==> config.mk <==
export PLATFORM = asap7
export DESIGN_NAME = im_loader
export DESIGN_NICKNAME = d
export VERILOG_FILES = /design/src/rtl/im_loader_pkg.sv /design/src/rtl/im_loader_byte_packer.sv /design/src/rtl/im_loader.sv
export SDC_FILE = /design/constraint.sdc
export NUM_CORES = 1
export LEC_CHECK = 0
export ABC_AREA = 1
export BUFFER_PORTS_ARGS = -buffer_cell BUFx4_ASAP7_75t_R
export CORE_ASPECT_RATIO = 1.2
export CORE_UTILIZATION = 55
export CORNER = BC
export DETAILED_ROUTE_END_ITERATION = 7
export GPL_TIMING_DRIVEN = 0
export HOLD_SLACK_MARGIN = 2.0
export PLACE_DENSITY = 0.86
export SLEW_MARGIN = 5
export SYNTH_ARGS = -nofsm -noshare
export SYNTH_HDL_FRONTEND = slang
export SYNTH_SLANG_ARGS = --single-unit
==> constraint.sdc <==
# times in ps, capacitances in fF
create_clock -name clk -period 680 [get_ports clk]
set_clock_uncertainty 15 [all_clocks]
set_input_delay 34 -clock clk [delete_from_list [all_inputs] [get_ports clk]]
set_output_delay 34 -clock clk [all_outputs]
set_load 1 [all_outputs]
==> src/rtl/im_loader_pkg.sv <==
// Shared types for the instruction-memory boot loader.
package im_loader_pkg;

    typedef enum logic [2:0] {
        HDR_LO,
        HDR_HI,
        PAYLOAD,
        CHECK,
        DONE,
        ERROR
    } loader_state_t;

    localparam int LOADER_HDR_BYTES  = 2;
    localparam int LOADER_WORD_BYTES = 4;

endpackage

==> src/rtl/im_loader_byte_packer.sv <==
// Packs a little-endian byte stream into 32-bit words.
module im_loader_byte_packer
    import im_loader_pkg::*;
(
    input  logic        clk,
    input  logic        reset,
    input  logic        byte_valid_i,
    input  logic [7:0]  byte_i,
    output logic [1:0]  lane_o,
    output logic        word_valid_o,
    output logic [31:0] word_o
);

    localparam logic [1:0] LAST_LANE = 2'(LOADER_WORD_BYTES - 1);

    logic [1:0]  lane_q;
    logic [23:0] low_q;
    logic [31:0] word_q;
    logic        valid_q;

    // word_q only changes on completion, so it holds between strobes
    always_ff @(posedge clk) begin
        if (reset) begin
            lane_q  <= 2'd0;
            low_q   <= 24'd0;
            word_q  <= 32'd0;
            valid_q <= 1'b0;
        end else begin
            valid_q <= 1'b0;
            if (byte_valid_i) begin
                lane_q <= lane_q + 2'd1;
                if (lane_q == LAST_LANE) begin
                    word_q  <= {byte_i, low_q};
                    valid_q <= 1'b1;
                end else begin
                    unique case (lane_q)
                        2'd0:    low_q[7:0]   <= byte_i;
                        2'd1:    low_q[15:8]  <= byte_i;
                        default: low_q[23:16] <= byte_i;
                    endcase
                end
            end
        end
    end

    assign lane_o       = lane_q;
    assign word_valid_o = valid_q;
    assign word_o       = word_q;

endmodule

==> src/rtl/im_loader.sv <==
// Boot loader: framed byte stream -> IM write port, holds core in reset
// until the whole image is stored and its XOR checksum matches.
module im_loader
    import im_loader_pkg::*;
#(
    parameter int IM_DEPTH = 256,
    parameter int ADDR_W   = $clog2(IM_DEPTH)
) (
    input  logic              clk,
    input  logic              reset,
    input  logic              rx_valid,
    input  logic [7:0]        rx_data,
    output logic              rx_ready,
    output logic              im_we,
    output logic [ADDR_W-1:0] im_waddr,
    output logic [31:0]       im_wdata,
    output logic              core_reset,
    output logic              load_done,
    output logic              load_error,
    output logic [15:0]       words_loaded
);

    localparam logic [1:0]  LAST_LANE = 2'(LOADER_WORD_BYTES - 1);
    localparam logic [16:0] DEPTH_N   = 17'(IM_DEPTH);

    loader_state_t     state_q;
    logic [15:0]       n_q;
    logic [7:0]        cksum_q;
    logic [ADDR_W-1:0] waddr_q;
    logic [15:0]       words_q;
    logic              core_reset_q;
    logic              done_q;
    logic              err_q;

    logic        accept;
    logic        pay_acc;
    logic        word_end;
    logic [1:0]  lane;
    logic [15:0] n_d;
    logic [7:0]  cksum_d;

    assign rx_ready = (state_q != DONE) && (state_q != ERROR);
    assign accept   = rx_valid && rx_ready;
    assign pay_acc  = accept && (state_q == PAYLOAD);
    assign word_end = pay_acc && (lane == LAST_LANE);
    assign n_d      = {rx_data, n_q[7:0]};
    assign cksum_d  = cksum_q ^ rx_data;

    im_loader_byte_packer u_packer (
        .clk          (clk),
        .reset        (reset),
        .byte_valid_i (pay_acc),
        .byte_i       (rx_data),
        .lane_o       (lane),
        .word_valid_o (im_we),
        .word_o       (im_wdata)
    );

    always_ff @(posedge clk) begin
        if (reset) begin
            state_q      <= HDR_LO;
            n_q          <= 16'd0;
            cksum_q      <= 8'd0;
            waddr_q      <= '0;
            words_q      <= 16'd0;
            core_reset_q <= 1'b1;
            done_q       <= 1'b0;
            err_q        <= 1'b0;
        end else begin
            // address and count move on the edge that raises im_we
            if (word_end) begin
                waddr_q <= words_q[ADDR_W-1:0];
                words_q <= words_q + 16'd1;
            end
            if (pay_acc) cksum_q <= cksum_d;
            if (accept) begin
                unique case (state_q)
                    HDR_LO: begin
                        n_q[7:0] <= rx_data;
                        state_q  <= HDR_HI;
                    end
                    HDR_HI: begin
                        n_q <= n_d;
                        if ({1'b0, n_d} > DEPTH_N) begin
                            state_q <= ERROR;
                            err_q   <= 1'b1;
                        end else if (n_d == 16'd0) begin
                            state_q <= CHECK;
                        end else begin
                            state_q <= PAYLOAD;
                        end
                    end
                    PAYLOAD: begin
                        if (word_end && (words_q + 16'd1 == n_q))
                            state_q <= CHECK;
                    end
                    CHECK: begin
                        if (rx_data == cksum_q) begin
                            state_q      <= DONE;
                            done_q       <= 1'b1;
                            core_reset_q <= 1'b0;
                        end else begin
                            state_q <= ERROR;
                            err_q   <= 1'b1;
                        end
                    end
                    default: ;
                endcase
            end
        end
    end

    assign im_waddr     = waddr_q;
    assign core_reset   = core_reset_q;
    assign load_done    = done_q;
    assign load_error   = err_q;
    assign words_loaded = words_q;

endmodule

==> flow_summary.toml, run 1 <==
[drt]
wl_per_cell_um = 1.91
drc_errors = 0
wirelength_m2_um = 580
routed_wl_um = 1650
vias_per_cell = 6.70
drt_iter0_drc = 81
num_vias = 5799
drtAntennaViolNets = 0
wl_m4_um = 154
first_pass_iters = 4
wl_m3_um = 859

[cells_and_area]
multi_input_area_sq_um = 39.4
nNetsFinal = 767
area_delta_synth_final_pct = 22.2
fin_util_pct = 69.2
num_antenna_cells = 0
final_layout_size_suffix_gt1_share_pct = 45.4
n_fill_cell = 658
final_cells = 865
seqCellArea_sq_um = 33.0

[clock_tree]
cts_tree = "built"
insertion_delay_ps = 63
clk_path_buf_depth = 2
cts_setup_buffers = 0
path_clk_slew_ps = 12
cts_resized = 0
cts-root-buf = "BUFx4"
cts_buffers = 17
clock-sinks = 113
holdBufCountCts = 21
h-tree-depth = 4

[timing]
hold_viol = 0
slew_viol_final = 0
period_share_pct = 39.7
grt_setup_unrepaired = "false"
fmax_mhz = 3700
max_slew_margin_pct = 78.9
worstMarginPinSlew_ps = 67.7
period_needed_ps = 270
hold_slack_ps = 5.33
finalSetupTns_ps = 0
finalSetupViolations = 0

[grt]
grt.overflow.total = 0
grt_pass1_vias = 5489
grt_usage_pct = 10.4
grt_start_max_net_pins = 17
grt_pass1_wl_um = 2630

[placed_design]
placed_cells = 812
port_buffers = 71
place_congestion = 0.559
hpwl_um = 1210

[synthesis]
synth_area_leaders = "DFFHQNx1, OA21x2, NAND2x1, OA211x2, INVx1"
netlist_area_sq_um = 80.8
yosys.area.top_type_share_pct = 40.8
synth.avg_cell_area_sq_um = 0.125
synth_cells = 645
synth_area_leader_cell = "DFFHQNx1"
ys_ff_latch = 113
seq_area_frac_synth_pct = 40.8
ys_types = 26
synth_nets = 656
yosysWarnings = 1

[run]
max-cap-violations = 0

[critical_path]
reg2reg_slack_ps = 410
crit_path_end_kind = "flop"
reg2reg_depth = 12
crit_path_start_kind = "flop"
cp_data_required_time_ps = 714
critPathMaxFanout = 7
reg2reg_from = "words_loaded[0]$_SDFFE_PP0P_"
worstPathArrival_ps = 304
r2r_end = "state_q[2]$_SDFFE_PP0P_"
worstSetupPathType = "flop to flop"

[floorplanning]
start_util_pct = 56.6
die_w_um = 13.1
core-area_sq_um = 143
rows = 48
die_area_sq_um = 200
ioPinCount = 72
die_y_um = 15.3

[worst_hold_path]
hold_path_class = "primary input to flop"
hold_end = "u_packer.word_o[30]$_SDFFE_PP0P_"
holdPathStages = 4
hp-start = "rx_data[6]"

[power_and_ir_drop]
p_leak_nw = 71.9
finalPower_w = 0.000681
vdd_drop_max_mv = 4.30
p_per_area_nw_per_um2 = 6900

[run_status]
outcome = "complete, no violations"
registers in the layout (all words and copies together), names as in the netlist, 2 cells and up:
| name | flops |
|---|---|
| words_loaded | 16 |
| state_q | 3 |
| u_packer.lane_o | 2 |
| u_packer.word_o | 32 |
| u_packer.low_q | 24 |
| im_waddr | 8 |
| n_q | 16 |
| cksum_q | 8 |
worst max-delay path by stage:
stage	startpoint	endpoint	depth (start not counted)
finish	words_loaded[0]$_SDFFE_PP0P_	state_q[2]$_SDFFE_PP0P_	12
global route	words_loaded[0]$_SDFFE_PP0P_	state_q[2]$_SDFFE_PP0P_	14
CTS	words_loaded[0]$_SDFFE_PP0P_	state_q[2]$_SDFFE_PP0P_	13
detailed placement	words_loaded[0]$_SDFFE_PP0P_	state_q[2]$_SDFFE_PP0P_	14
global placement	words_loaded[0]$_SDFFE_PP0P_	state_q[2]$_SDFFE_PP0P_	14
floorplan	words_loaded[0]$_SDFFE_PP0P_	state_q[2]$_SDFFE_PP0P_	14
synthesized netlist by cell type (all sizes together):
| library cell | instances |
|---|---|
| BUF | 37 |
| XOR2 | 16 |
| NAND2 | 73 |
| OR4 | 1 |
| AND3 | 11 |
| AND4 | 1 |
| NOR2 | 36 |
| OAI21 | 12 |
| INV | 129 |
| DFFHQN | 113 |
| AO21 | 10 |
| OA21 | 101 |
| OA211 | 50 |
| AND2 | 5 |
| AND5 | 3 |
| OR5 | 2 |
| NOR3 | 6 |
| NAND3 | 7 |
| AOI21 | 26 |
| XNOR2 | 6 |
cell type report:
type	instances	share of cell area [%]
plain buffers	37	2.83
repair buffers	92	8.89
well taps	96	2.83
inverters	129	5.77
clock inverters	6	0.561
flip-flops and latches	113	33.4
clock buffers	26	5.89
multi-input cells	366	39.8
power breakdown:
group          internal (W)  switching, W
Clock              0.000247      0.000119
Sequential         0.000260    0.00000479
Combinational     0.0000234     0.0000276
stage by stage:
stage | worst slack, ps | area, sq um
2_1_floorplan | 429 | 80.8
3_3_place_gp | 415 | 90.8
3_5_place_dp | 411 | 90.8
4_1_cts | 413 | 98.8
5_1_grt | 402 | 98.8
6_report | 410 | 98.8
worst max-delay path: stages (launching register included):
cell      delay [ps]
DFFHQNx1          38
BUFx6f            17
NOR2x2            19
NAND2x2           22
NOR2x2            23
NAND2x2           24
OAI21x1           11
NAND2x1           15
XOR2x1            20
NAND3x1           10
OAI21x1           17
NAND3x1           11
AOI21x1           10
layer usage:
metal | part of all wire, % | vias up | global-route usage (%)
M1 | - | 2289 | -
M2 | 35 | 3110 | 21.7
M3 | 52 | 335 | 22.4
M4 | 9.3 | 65 | 3.20
M5 | 3.3 | 0 | 3.16
M6 | 0 | 0 | 0
M7 | 0 | - | 0
layout by cell type (no fill, tap or decap), types with 2 or more instances in the layout:
cell and instances:
XOR2x2 13, BUFx4f 4, INVx2 4, AOI21x1 26, INVx3 2, INVx5 4
BUFx24 4, DFFHQNx1 113, XNOR2x2 6, OA211x2 50, INVx1 125, BUFx2 56
BUFx4 73, NAND2x1 69, XOR2x1 3, OA21x2 101, NAND3x1 7, OR5x1 2
OAI21x1 12, NAND2x2 4, NOR2x1 31, AND2x2 5, NOR2x2 5, AND3x1 11
AND5x1 3, BUFx10 16, NOR3x1 6, AO21x1 10
kinds of logic (layout without fill, tap and decap cells):
logic type,count (synthesis),after routing,share of synthesized area (%)
AO/OA/AOI/OAI,199,199,26.5
XOR/XNOR,22,22,4.42
buffers and inverters,166,290,10.5
flip-flops,113,113,40.8
AND/OR/NAND/NOR,145,145,17.7
Note: power is estimated with default switching activity, not from simulation.
==> run 2, diff against run 1 <==
Settings changed: CORE_UTILIZATION 55 to 53, PLACE_DENSITY 0.86 to 0.87.
Clock period 680 ps to 230 ps, I/O delays scaled along.
==> flow_summary.toml, run 2 (synthesis results as in run 1) <==
[run_status]
outcome = "finished with violations"
violations = "setup timing"

[floorplanning]
core-area_sq_um = 149
rows = 49
die_y_um = 15.5
die_w_um = 13.3
die_area_sq_um = 206
ioPinCount = 72
start_util_pct = 54.4

[clock_tree]
h-tree-depth = 4
cts_buffers = 17
insertion_delay_ps = 61
clock-sinks = 113
cts_tree = "built"
path_clk_slew_ps = 11
cts-root-buf = "BUFx4"
clk_path_buf_depth = 2

[critical_path]
startpoint = "words_loaded[8]$_SDFFE_PP0P_"
critPathMaxFanout = 5
reg2reg_from = "words_loaded[8]$_SDFFE_PP0P_"
worstSetupPathType = "flop to flop"
crit_chain = "BUFx2, NOR2x1, NAND2x1, NOR2x1, NAND2x2, OAI21x1, NAND2x1, XOR2x1, NAND3x1, OAI21x1, NAND3x1, AOI21x1"
slowest_delay_ps = 36
cp_data_required_time_ps = 265
reg2reg_depth = 12
cp_slowest_cell = "DFFHQNx1"
crit_path_end_kind = "flop"
worstPathArrival_ps = 284
crit_path_start_kind = "flop"

[cells_and_area]
seqCellArea_sq_um = 33.0
design_area_sq_um = 102
num_antenna_cells = 0
fin_util_pct = 68.7
n_fill_cell = 641
area_delta_synth_final_pct = 26.4
largest_reg_flops = 32
nNetsFinal = 810
final_cell_mix = "INVx1, DFFHQNx1, OA21x2"
final_layout_size_suffix_gt1_share_pct = 49.0
multi_input_area_sq_um = 39.6
final_common_cell = "INVx1"

[drt]
first_pass_iters = 4
num_vias = 6081
drt_iter0_drc = 102
drc_errors = 0
routed_wl_um = 1770
wirelength_m2_um = 617
drtAntennaViolNets = 0
vias_per_cell = 6.69
wl_per_cell_um = 1.95
wl_m4_um = 149
wl_m3_um = 944

[timing]
hold_viol = 0
finalSetupViolations = 2
setup_slack_ps = -18.4
worstMarginPinSlew_ps = 67.2
period_share_pct = 108
fmax_mhz = 4030
period_needed_ps = 248
grt_setup_unrepaired = "true"
slew_viol_final = 0
max_slew_margin_pct = 79.0

[grt]
grt.overflow.total = 0
grt_pass1_wl_um = 2820
grt_usage_pct = 10.7
grt_start_max_net_pins = 17
grt_pass1_vias = 5878

[placed_design]
port_buffers = 71
postPlaceCellArea_sq_um = 91.0
hpwl_um = 1210
place_congestion = 0.567

[power_and_ir_drop]
vdd_drop_max_mv = 9.94
p_per_area_nw_per_um2 = 18600
p_leak_nw = 76.0

[worst_hold_path]
hold_path_class = "primary input to flop"
hp-start = "reset"
holdPathStages = 7

[run]
max-cap-violations = 0
-- run 2: metrics by stage --
stage	hold WS, ps	TNS (ps)	power [W]	cells	worst slack, ps
after global placement	20.4	-325	0.000945	814	-34.4
after detailed placement	21.0	-382	0.000947	814	-37.6
after CTS	2.49	-63.0	0.00190	906	-19.0
after global routing	3.73	-57.6	0.00193	909	-25.9
final	5.02	-36.6	0.00190	909	-18.4
after floorplan	1.33	-39.1	0.000921	645	-19.4
-- run 2: final cells by class --
cell class | count | share of cell area [%]
Timing Repair Buffer | 135 | 12.2
Clock buffer | 26 | 5.01
Buffer | 37 | 2.93
Clock inverter | 5 | 0.414
Sequential cell | 113 | 32.3
Inverter | 129 | 5.60
Tap cell | 98 | 2.80
Multi-Input combinational cell | 366 | 38.8
-- run 2: per-layer routing --
metal	GRT usage, %	share of wire (%)	vias up
M6	0	0	0
M5	3.28	3.5	0
M1	-	-	2373
M7	0	0	-
M3	23.5	53	367
M2	22.1	35	3267
M4	2.77	8.4	74
-- run 2: worst paths after layout --
kind / to / slack, ps
max: state_q[0]$_SDFFE_PP0P_ / -18
min: cksum_q[7]$_SDFFE_PP0P_ / 5
max reg2reg: state_q[0]$_SDFFE_PP0P_ / -18
min reg2reg: u_packer.word_o[6]$_SDFFE_PP0P_ / 29
-- run 2: timing repair --
item | 4_1_cts | 5_1_grt
endpoints found under the setup margin | 39 | 36
setup buffers | 21 | 3
hold buffers | 40 | 0
endpoints found under the hold margin | 86 | 0
resized for setup | 8 | 5
pin swaps | 15 | 10
-- run 2: power by group --
part	internal [W]	leakage, nW	total [W]	switching [W]
Sequential	0.000770	18.6	0.000784	0.0000143
Combinational	0.0000762	52.2	0.000162	0.0000856
Clock	0.000628	5.15	0.000956	0.000328
-- run 2: critical path: cells and delay by family (launching register included) --
| family | cells | cell delay (ps) |
|---|---|---|
| and+or+nand+nor | 7 | 106 |
| buffers and inverters | 1 | 22 |
| DFF | 1 | 36 |
| AOI/OAI and AO/OA | 3 | 37 |
| xor gates and xnor gates | 1 | 20 |
==> run 3, diff against run 2 <==
==> constraint.sdc (replaced) <==
# times in ps, capacitances in fF
create_clock -name clk -period 230 [get_ports clk]
set_clock_uncertainty 15 [all_clocks]
set_input_delay 0 -clock clk [delete_from_list [all_inputs] [get_ports clk]]
set_output_delay 0 -clock clk [all_outputs]
set_load 1 [all_outputs]
==> flow_summary.toml, run 3 (synthesis results as in run 1) <==
[run_status]
outcome = "finished with violations"
violations = "setup timing"

[timing]
period_needed_ps = 250
setup_slack_ps = -19.5
fmax_mhz = 4010
slew_viol_final = 0
max_slew_margin_pct = 79.2
grt_setup_unrepaired = "true"
worstMarginPinSlew_ps = 66.4
period_share_pct = 108
hold_viol = 0
finalSetupViolations = 3
hold_slack_ps = 7.26

[cells_and_area]
final_cells = 919
design_area_sq_um = 103
num_antenna_cells = 0
fin_util_pct = 69.2
seqCellArea_sq_um = 33.0
final_layout_size_suffix_gt1_share_pct = 49.6
n_fill_cell = 630
area_delta_synth_final_pct = 27.2
final_common_cell = "INVx1"
nNetsFinal = 820
largest_reg_flops = 32
multi_input_area_sq_um = 39.6
final_cell_mix = "INVx1, DFFHQNx1, OA21x2"

[critical_path]
critPathMaxFanout = 4
cp_data_required_time_ps = 265
reg2reg_depth = 14
r2r_end = "state_q[2]$_SDFFE_PP0P_"
worstSetupPathType = "flop to flop"
cp_slowest_cell = "DFFHQNx1"
worstPathArrival_ps = 284
crit_path_end_kind = "flop"
reg2reg_slack_ps = -20
crit_end = "state_q[2]$_SDFFE_PP0P_"
reg2reg_from = "words_loaded[0]$_SDFFE_PP0P_"
slowest_delay_ps = 38
crit_path_start_kind = "flop"
crit_chain = "BUFx6f, NOR2x2, BUFx6f, AND2x2, NOR2x1, XOR2x2, NAND2x1, NOR2x1, NAND2x1, NOR2x1, NAND2x1, OAI21x1, NAND3x1, AOI21x1"
startpoint = "words_loaded[0]$_SDFFE_PP0P_"

[drt]
drtAntennaViolNets = 0
vias_per_cell = 6.67
first_pass_iters = 4
drt_iter0_drc = 128
num_vias = 6129
routed_wl_um = 1770
wl_per_cell_um = 1.92
drc_errors = 0

[grt]
grt_pass1_wl_um = 2820
grt.overflow.total = 0
grt_usage_pct = 10.7
grt_start_max_net_pins = 17
grt_pass1_vias = 5907

[power_and_ir_drop]
intPower_w = 0.00148
p_leak_nw = 76.3
swShare_pct = 22.5
combinationalPowerShare_pct = 8.7
power_frac_seq_pct = 41.1
vdd_drop_max_mv = 10.4
p_switching_w = 0.000429
clock_power_share_pct = 50.2
p_per_area_nw_per_um2 = 18500

[placed_design]
hpwl_um = 1210
placed_cells = 814
place_congestion = 0.567
postPlaceCellArea_sq_um = 91.0
port_buffers = 71

[clock_tree]
cts_buffers = 17
h-tree-depth = 4
cts-root-buf = "BUFx4"
clk_path_buf_depth = 2
cts_tree = "built"
clock-sinks = 113
path_clk_slew_ps = 11
insertion_delay_ps = 61

[floorplanning]
ioPinCount = 72
core-area_sq_um = 149
die_y_um = 15.5
rows = 49
die_area_sq_um = 206
start_util_pct = 54.4
die_w_um = 13.3

[run]
max-cap-violations = 0

[worst_hold_path]
hp-start = "rx_valid"
hold_path_class = "primary input to flop"
-- run 3: changes by cell type in the layout (fill, tap and decap cells not counted) --
cell	previous run	this run
BUFx4f	4	3
BUFx2	72	84
BUFx3	23	22
-- run 3: power by group through the flow --
stage	clock, W	combinational, W	sequential, W
4_1_cts	0.000956	0.000163	0.000784
2_1_floorplan	0	0.000117	0.000804
3_3_place_gp	0	0.000139	0.000805
5_1_grt	0.000980	0.000172	0.000785
6_report	0.000956	0.000166	0.000784
3_5_place_dp	0	0.000142	0.000805
-- run 3: layout make-up --
class	count	area share (%)
well taps	98	2.78
clock inverters	5	0.411
repair buffers	145	12.8
clock buffers	26	4.98
inverters	129	5.56
flip-flops and latches	113	32.1
multi-input cells	366	38.6
plain buffers	37	2.88
-- run 3: worst max-delay path, delay by kind of cell (launching register included) --
family | cells | cell delay [ps]
AND/OR/NAND/NOR | 9 | 98
AO/OA/AOI/OAI | 2 | 26
XOR/XNOR | 1 | 26
flip-flops | 1 | 38
buffers and inverters | 2 | 33
-- run 3: routing by layer --
metal  GRT usage (%)  routed length [um]  vias up
M7                 0                   0        -
M6                 0                   0        0
M5              3.26                  64        0
M4              2.77                 146       79
M3              23.4                 938      367
M2              22.0                 617     3289
M1                 -                   -     2394
-- run 3: worst min-delay path by stage --
stage                               to  depth (start not counted)
6_report       state_q[0]$_SDFFE_PP0P_                          8
5_1_grt        cksum_q[7]$_SDFFE_PP0P_                          8
4_1_cts        cksum_q[7]$_SDFFE_PP0P_                          8
3_5_place_dp   cksum_q[7]$_SDFFE_PP0P_                          3
3_3_place_gp   cksum_q[7]$_SDFFE_PP0P_                          3
2_1_floorplan  cksum_q[7]$_SDFFE_PP0P_                          2
-- run 3: timing repair --
| item | in CTS | in global routing |
|---|---|---|
| gates resized for setup | 8 | 4 |
| endpoints found under the setup margin | 39 | 36 |
| hold buffers | 52 | 0 |
| setup buffers | 21 | 1 |
| pin swaps | 15 | 12 |
| endpoints found under the hold margin | 88 | 0 |
-- run 3: stage by stage --
step	total power (W)	TNS (ps)	worst slack [ps]
after CTS	0.00190	-63.1	-19.0
final	0.00191	-39.6	-19.5
after detailed placement	0.000947	-382	-37.6
after global routing	0.00194	-66.0	-26.2
after global placement	0.000945	-325	-34.4
after floorplan	0.000921	-39.1	-19.4
